## src/rtl/reg_bus_if.sv

```systemverilog
// Register-bus bundle shared by two requesters and one peripheral port.
// slave = arbiter view, master = requester/peripheral view.
interface reg_bus_if #(
  parameter int ADDR_W = 4,
  parameter int DATA_W = 8
);
  logic              req0_valid;
  logic              req0_write;
  logic [ADDR_W-1:0] req0_addr;
  logic [DATA_W-1:0] req0_wdata;
  logic              req0_ready;
  logic              rsp0_valid;
  logic [DATA_W-1:0] rsp0_rdata;

  logic              req1_valid;
  logic              req1_write;
  logic [ADDR_W-1:0] req1_addr;
  logic [DATA_W-1:0] req1_wdata;
  logic              req1_ready;
  logic              rsp1_valid;
  logic [DATA_W-1:0] rsp1_rdata;

  logic [ADDR_W-1:0] per_address;
  logic              per_data_write;
  logic [DATA_W-1:0] per_data_in;
  logic [DATA_W-1:0] per_data_out;

  modport slave (
    input  req0_valid, req0_write, req0_addr, req0_wdata,
    input  req1_valid, req1_write, req1_addr, req1_wdata,
    input  per_data_out,
    output req0_ready, rsp0_valid, rsp0_rdata,
    output req1_ready, rsp1_valid, rsp1_rdata,
    output per_address, per_data_write, per_data_in
  );

  modport master (
    output req0_valid, req0_write, req0_addr, req0_wdata,
    output req1_valid, req1_write, req1_addr, req1_wdata,
    output per_data_out,
    input  req0_ready, rsp0_valid, rsp0_rdata,
    input  req1_ready, rsp1_valid, rsp1_rdata,
    input  per_address, per_data_write, per_data_in
  );
endinterface

```

## src/rtl/reg_bus_arbiter.sv

```systemverilog
// Two-requester register-port arbiter: IDLE -> ISSUE -> RESP, one access in flight.
// Define REG_ARB_FIXED_PRIO_EN for fixed priority to requester 0 instead of round-robin.
module reg_bus_arbiter #(
  parameter int ADDR_W = 4,
  parameter int DATA_W = 8
) (
  input  logic      clk,
  input  logic      rst_n,
  reg_bus_if.slave  bus
);

  typedef enum logic [1:0] {
    IDLE  = 2'd0,
    ISSUE = 2'd1,
    RESP  = 2'd2
  } state_t;

  state_t            state_r;
  state_t            state_s;
  logic              accept_s;
  logic              grant_s;
  logic              sel_write_s;
  logic [ADDR_W-1:0] sel_addr_s;
  logic [DATA_W-1:0] sel_wdata_s;

  logic              owner_r;
  logic              write_r;
  logic [ADDR_W-1:0] per_address_r;
  logic [DATA_W-1:0] per_data_in_r;
  logic              per_write_r;
  logic [1:0]        rsp_valid_r;
  logic [DATA_W-1:0] rdata0_r;
  logic [DATA_W-1:0] rdata1_r;
`ifndef REG_ARB_FIXED_PRIO_EN
  logic              last_grant_r;
`endif

  // Winner selection; only meaningful while IDLE
  always_comb begin
    accept_s = 1'b0;
    grant_s  = 1'b0;
    if (state_r == IDLE) begin
      if (bus.req0_valid && bus.req1_valid) begin
        accept_s = 1'b1;
`ifdef REG_ARB_FIXED_PRIO_EN
        grant_s  = 1'b0;
`else
        grant_s  = ~last_grant_r;
`endif
      end else if (bus.req0_valid) begin
        accept_s = 1'b1;
        grant_s  = 1'b0;
      end else if (bus.req1_valid) begin
        accept_s = 1'b1;
        grant_s  = 1'b1;
      end else begin
        accept_s = 1'b0;
        grant_s  = 1'b0;
      end
    end else begin
      accept_s = 1'b0;
      grant_s  = 1'b0;
    end
  end

  // Request fields of the selected requester
  always_comb begin
    sel_write_s = bus.req0_write;
    sel_addr_s  = bus.req0_addr;
    sel_wdata_s = bus.req0_wdata;
    if (grant_s) begin
      sel_write_s = bus.req1_write;
      sel_addr_s  = bus.req1_addr;
      sel_wdata_s = bus.req1_wdata;
    end else begin
      sel_write_s = bus.req0_write;
      sel_addr_s  = bus.req0_addr;
      sel_wdata_s = bus.req0_wdata;
    end
  end

  // Next-state logic
  always_comb begin
    state_s = state_r;
    case (state_r)
      IDLE: begin
        if (accept_s) begin
          state_s = ISSUE;
        end else begin
          state_s = IDLE;
        end
      end
      ISSUE:   state_s = RESP;
      RESP:    state_s = IDLE;
      default: state_s = IDLE;
    endcase
  end

  // State register
  always_ff @(posedge clk or negedge rst_n) begin
    if (!rst_n) begin
      state_r <= IDLE;
    end else begin
      state_r <= state_s;
    end
  end

  // Transaction latch, peripheral drive and response capture.
  // Read data is captured at the end of ISSUE so it is valid alongside rsp_valid in RESP.
  always_ff @(posedge clk or negedge rst_n) begin
    if (!rst_n) begin
      owner_r       <= 1'b0;
      write_r       <= 1'b0;
      per_address_r <= {ADDR_W{1'b0}};
      per_data_in_r <= {DATA_W{1'b0}};
      per_write_r   <= 1'b0;
      rsp_valid_r   <= 2'b00;
      rdata0_r      <= {DATA_W{1'b0}};
      rdata1_r      <= {DATA_W{1'b0}};
    end else begin
      per_write_r <= 1'b0;
      rsp_valid_r <= 2'b00;
      if (accept_s) begin
        owner_r       <= grant_s;
        write_r       <= sel_write_s;
        per_address_r <= sel_addr_s;
        per_data_in_r <= sel_wdata_s;
        per_write_r   <= sel_write_s;
      end
      if (state_r == ISSUE) begin
        if (owner_r) begin
          rsp_valid_r <= 2'b10;
          if (!write_r) begin
            rdata1_r <= bus.per_data_out;
          end
        end else begin
          rsp_valid_r <= 2'b01;
          if (!write_r) begin
            rdata0_r <= bus.per_data_out;
          end
        end
      end
    end
  end

`ifndef REG_ARB_FIXED_PRIO_EN
  // Round-robin history; reset to 1 so requester 0 wins the first tie
  always_ff @(posedge clk or negedge rst_n) begin
    if (!rst_n) begin
      last_grant_r <= 1'b1;
    end else if (accept_s) begin
      last_grant_r <= grant_s;
    end
  end
`endif

  assign bus.req0_ready     = accept_s & ~grant_s;
  assign bus.req1_ready     = accept_s & grant_s;
  assign bus.rsp0_valid     = rsp_valid_r[0];
  assign bus.rsp1_valid     = rsp_valid_r[1];
  assign bus.rsp0_rdata     = rdata0_r;
  assign bus.rsp1_rdata     = rdata1_r;
  assign bus.per_address    = per_address_r;
  assign bus.per_data_in    = per_data_in_r;
  assign bus.per_data_write = per_write_r;

endmodule

```

## src/flat_wrapper.sv

```systemverilog
// flat-port wrapper written by rule: the top's interface ports become plain ports
module reg_bus_arbiter_flat 
#(
  parameter int ADDR_W = 4,
  parameter int DATA_W = 8
)
  (clk, rst_n, bus_req0_valid, bus_req0_write, bus_req0_addr, bus_req0_wdata, bus_req1_valid, bus_req1_write, bus_req1_addr, bus_req1_wdata, bus_per_data_out, bus_req0_ready, bus_rsp0_valid, bus_rsp0_rdata, bus_req1_ready, bus_rsp1_valid, bus_rsp1_rdata, bus_per_address, bus_per_data_write, bus_per_data_in);
  reg_bus_if #(.ADDR_W(ADDR_W), .DATA_W(DATA_W)) bus_i ();
  input  logic clk;
  input  logic rst_n;
  input wire logic [$bits(bus_i.req0_valid)-1:0] bus_req0_valid;
  input wire logic [$bits(bus_i.req0_write)-1:0] bus_req0_write;
  input wire logic [$bits(bus_i.req0_addr)-1:0] bus_req0_addr;
  input wire logic [$bits(bus_i.req0_wdata)-1:0] bus_req0_wdata;
  input wire logic [$bits(bus_i.req1_valid)-1:0] bus_req1_valid;
  input wire logic [$bits(bus_i.req1_write)-1:0] bus_req1_write;
  input wire logic [$bits(bus_i.req1_addr)-1:0] bus_req1_addr;
  input wire logic [$bits(bus_i.req1_wdata)-1:0] bus_req1_wdata;
  input wire logic [$bits(bus_i.per_data_out)-1:0] bus_per_data_out;
  output wire logic [$bits(bus_i.req0_ready)-1:0] bus_req0_ready;
  output wire logic [$bits(bus_i.rsp0_valid)-1:0] bus_rsp0_valid;
  output wire logic [$bits(bus_i.rsp0_rdata)-1:0] bus_rsp0_rdata;
  output wire logic [$bits(bus_i.req1_ready)-1:0] bus_req1_ready;
  output wire logic [$bits(bus_i.rsp1_valid)-1:0] bus_rsp1_valid;
  output wire logic [$bits(bus_i.rsp1_rdata)-1:0] bus_rsp1_rdata;
  output wire logic [$bits(bus_i.per_address)-1:0] bus_per_address;
  output wire logic [$bits(bus_i.per_data_write)-1:0] bus_per_data_write;
  output wire logic [$bits(bus_i.per_data_in)-1:0] bus_per_data_in;
  assign bus_i.req0_valid = bus_req0_valid;
  assign bus_i.req0_write = bus_req0_write;
  assign bus_i.req0_addr = bus_req0_addr;
  assign bus_i.req0_wdata = bus_req0_wdata;
  assign bus_i.req1_valid = bus_req1_valid;
  assign bus_i.req1_write = bus_req1_write;
  assign bus_i.req1_addr = bus_req1_addr;
  assign bus_i.req1_wdata = bus_req1_wdata;
  assign bus_i.per_data_out = bus_per_data_out;
  assign bus_req0_ready = bus_i.req0_ready;
  assign bus_rsp0_valid = bus_i.rsp0_valid;
  assign bus_rsp0_rdata = bus_i.rsp0_rdata;
  assign bus_req1_ready = bus_i.req1_ready;
  assign bus_rsp1_valid = bus_i.rsp1_valid;
  assign bus_rsp1_rdata = bus_i.rsp1_rdata;
  assign bus_per_address = bus_i.per_address;
  assign bus_per_data_write = bus_i.per_data_write;
  assign bus_per_data_in = bus_i.per_data_in;
  reg_bus_arbiter #(.ADDR_W(ADDR_W), .DATA_W(DATA_W)) u_core (.clk(clk), .rst_n(rst_n), .bus(bus_i));
endmodule
```

## config.mk

```make
export PLATFORM = ihp-sg13g2
export DESIGN_NAME = reg_bus_arbiter_flat
export DESIGN_NICKNAME = d
export VERILOG_FILES = /design/src/rtl/reg_bus_if.sv /design/src/rtl/reg_bus_arbiter.sv /design/src/flat_wrapper.sv
export SDC_FILE = /design/constraint.sdc
export NUM_CORES = 1
export LEC_CHECK = 0
export ABC_AREA = 1
export BUFFER_PORTS_ARGS = -buffer_cell sg13g2_buf_4
export CORE_MARGIN = 20
export CORE_UTILIZATION = 35
export DETAILED_ROUTE_END_ITERATION = 16
export GPL_TIMING_DRIVEN = 0
export PLACE_DENSITY = 0.75
export RECOVER_POWER = 25
export SLEW_MARGIN = 20
export SYNTH_ARGS = -nofsm -noshare
export SYNTH_HDL_FRONTEND = slang
export SYNTH_SLANG_ARGS = --single-unit
```

## constraint.sdc

```tcl
create_clock -name clk -period 0.8 [get_ports clk]
set_input_delay 0.12 -clock clk [delete_from_list [all_inputs] [get_ports clk]]
set_output_delay 0.12 -clock clk [all_outputs]
set_load 0.02 [all_outputs]
```

==> run summary <==
Distinct cells, synth -> 14
Area growth syn-to-layout -> 60.2%
Worst Path Arrival -> 870 ps
DP HPWL -> 5980 um
CP startpoint kind -> register
grt ovf -> 0
core area -> 0.00797 mm^2
die height -> 132 um
wire per inst -> 26.9 um
max-fanout violation count -> 0
die span in x -> 132 um
Largest stage delay, worst path -> 200 ps
Layout Skew -> 3.38 ps
worst hold path class -> in -> reg
die area -> 0.0174 mm^2
worst slew pin tran -> 235 ps
Peak Freq -> 1.01 GHz
worst-path fanout max -> 3
Final nets -> 333
CP required -> 680 ps
tap cells -> 0
DRT antenna net count -> 0
status -> finished with violations
critical path class -> reg -> out
Peak VDD IR -> 11200 uV
Worst-Skew Late Latency -> 230 ps
family with the most delay on the worst path -> simple AND/OR/NAND/NOR gates
share of cells above drive strength 1 -> 0.414
Fin. Hold Viols -> 0
io pins -> 71
critical path, cell by cell -> nor2_2 > nand2_2 > buf_8 > nor2_2 > buf_8
Min Hold Slack -> 81.2 ps
PD cells -> 1800 mW/mm^2
Max Cap Viol -> 0
clock-pin slew on the worst setup and hold paths -> 40 ps
via count -> 1601
Rows -> 23
post-synth top area share -> 0.597
top cells by area, synth -> dfrbpq_1 60%, nand2_1 11%, inv_1 5.5%, o21ai_1 4.9%, nand4_1 4.8%
YS warnings -> 1
Post-DP Area -> 0.00409 mm^2
period utilisation layout -> 1.24
Slew Viols, Final -> 0
Starting Density -> 0.371
drt pass-1 iters -> 4
Buffers & Inverters on Critical Path -> 2
mean number of vias per cell -> 5.39
CTS Hold Bufs -> 0
vias in the first global route -> 1651
WL final -> 7990 um
Yosys top cell by area -> dfrbpq_1
leakage power total -> 244 nW
DRC viols -> 0
PortBufs -> 70
minimum clock period -> 988 ps
final worst slack -> -188 ps
CTS Buf Count -> 9
Design Area, Final -> 0.00474 mm^2
clock sink count -> 36
clk root buf -> buf_4
sequential area share after synthesis -> 0.597
antenna violations before repair -> 0
CTS tree -> done
net count after synthesis -> 220
first-pass GRT wire length -> 11800 um
n_diodes -> 0
Seq cells post-synth -> 36
nature of the critical path endpoint -> output pin
Syn Inst Count -> 182
final setup fails -> 34
Worst path slowest cell -> dfrbpq_2
Tot GR Track Use -> 0.0634
synthesized area -> 0.00296 mm^2
DRT iter0 DRCs -> 65
clock tree buffer depth -> 2
H-tree levels -> 3
syn avg cell area -> 16.2 um^2
failing checks -> negative setup slack
unrepaired setup endpoints after global routing -> true
largest net degree at the start of global routing -> 9
Filler cells -> 425
Placer Congestion -> 0.543
final core occ -> 0.594
Max transition margin -> 0.906
-- through the flow --
| step | instances | setup TNS (ps) | worst slack [ps] | total power (W) |
|---|---|---|---|---|
| 2_1_floorplan | 182 | 0 | 5.30 | 0.00532 |
| 3_3_place_gp | 252 | -1580 | -120 | 0.00669 |
| 3_5_place_dp | 266 | -6130 | -279 | 0.00684 |
| 4_1_cts | 291 | -2380 | -177 | 0.00827 |
| 5_1_grt | 297 | -5300 | -238 | 0.00896 |
| 6_report | 297 | -3670 | -188 | 0.00852 |
-- state kept, by name (all words and copies together) (netlist names) --
| register | cells |
|---|---|
| u_core.bus.rsp1_rdata | 8 |
| u_core.bus.rsp0_rdata | 8 |
| u_core.rsp_valid_r | 2 |
| u_core.state_r | 2 |
| u_core.write_r | 1 |
| u_core.bus.per_data_in | 8 |
| u_core.bus.per_data_write | 1 |
| u_core.last_grant_r | 1 |
| u_core.owner_r | 1 |
| u_core.bus.per_address | 4 |
-- where the power goes --
part           switching (W)  internal (W)  total (W)
sequential          0.000297       0.00365    0.00395
clock               0.000421      0.000427   0.000848
combinational        0.00175       0.00197    0.00372
total                0.00247       0.00605    0.00852
-- cell usage after synthesis (all sizes together) --
cell type  instances
nand2             51
dfrbpq            36
inv               30
o21ai             16
nand4             13
a21oi             10
nand3             10
buf                8
nor2               6
nor3               2
-- logic make-up after synthesis --
group | Yosys count | share of synthesized area
compound gates | 26 | 0.0798
flops | 36 | 0.597
buf+inv | 38 | 0.0841
simple gates | 82 | 0.239
-- final cells by class --
class | instances | area, um^2 | share of cell area
inverter | 30 | 169 | 0.0356
clock inverter | 4 | 21.8 | 0.00460
multi-input combinational | 108 | 976 | 0.206
clock buffer | 9 | 131 | 0.0276
timing repair buffer | 102 | 1510 | 0.319
buffer | 8 | 158 | 0.0333
sequential | 36 | 1770 | 0.374
-- final timing paths --
check                                            endpoint  cells past startpoint  slack (ps)              start
worst max-delay path                       bus_req0_ready                      5        -190  u_core.state_r[1]
worst min-delay path            u_core.bus.per_address[1]                      3          80   bus_req0_addr[1]
worst max register to register   u_core.bus.rsp1_rdata[4]                      7        -150  u_core.state_r[1]
worst min register to register      u_core.rsp_valid_r[0]                      1         280     u_core.owner_r
max in group asynchronous       u_core.bus.per_data_in[7]                      3         230              rst_n
min in group asynchronous        u_core.bus.rsp1_rdata[5]                      2         270              rst_n
-- worst reg2reg max path: cells and delay by family, from the launching register on --
family,cells,stage delay (ps)
and+or+nand+nor,2,210
buffers and inverters,4,320
DFF,1,200
AOI/OAI and AO/OA,1,80
-- layout by cell type, fill, tap and decap left out, types with 6 or more instances in the layout --
| master | count |
|---|---|
| a21oi_1 | 6 |
| buf_1 | 19 |
| buf_4 | 80 |
| buf_8 | 12 |
| dfrbpq_1 | 33 |
| inv_1 | 31 |
| nand2_1 | 44 |
| nand2_2 | 7 |
| nand3_1 | 10 |
| nand4_1 | 13 |
| o21ai_1 | 16 |
-- repair_timing --
item	4_1_cts	5_1_grt
resized for setup	37	20
endpoints found under the setup margin	34	34
pin swaps	14	15
setup buffers	13	9
-- metal layers --
layer / global-route usage / part of all wire / wire length [um]
Metal2: 0.181 / 0.58 / 4630
Metal3: 0.0849 / 0.39 / 3090
Metal4: 0 / 0.033 / 266
Metal5: 0 / 0 / 0
(Power assumes the default switching activity.)
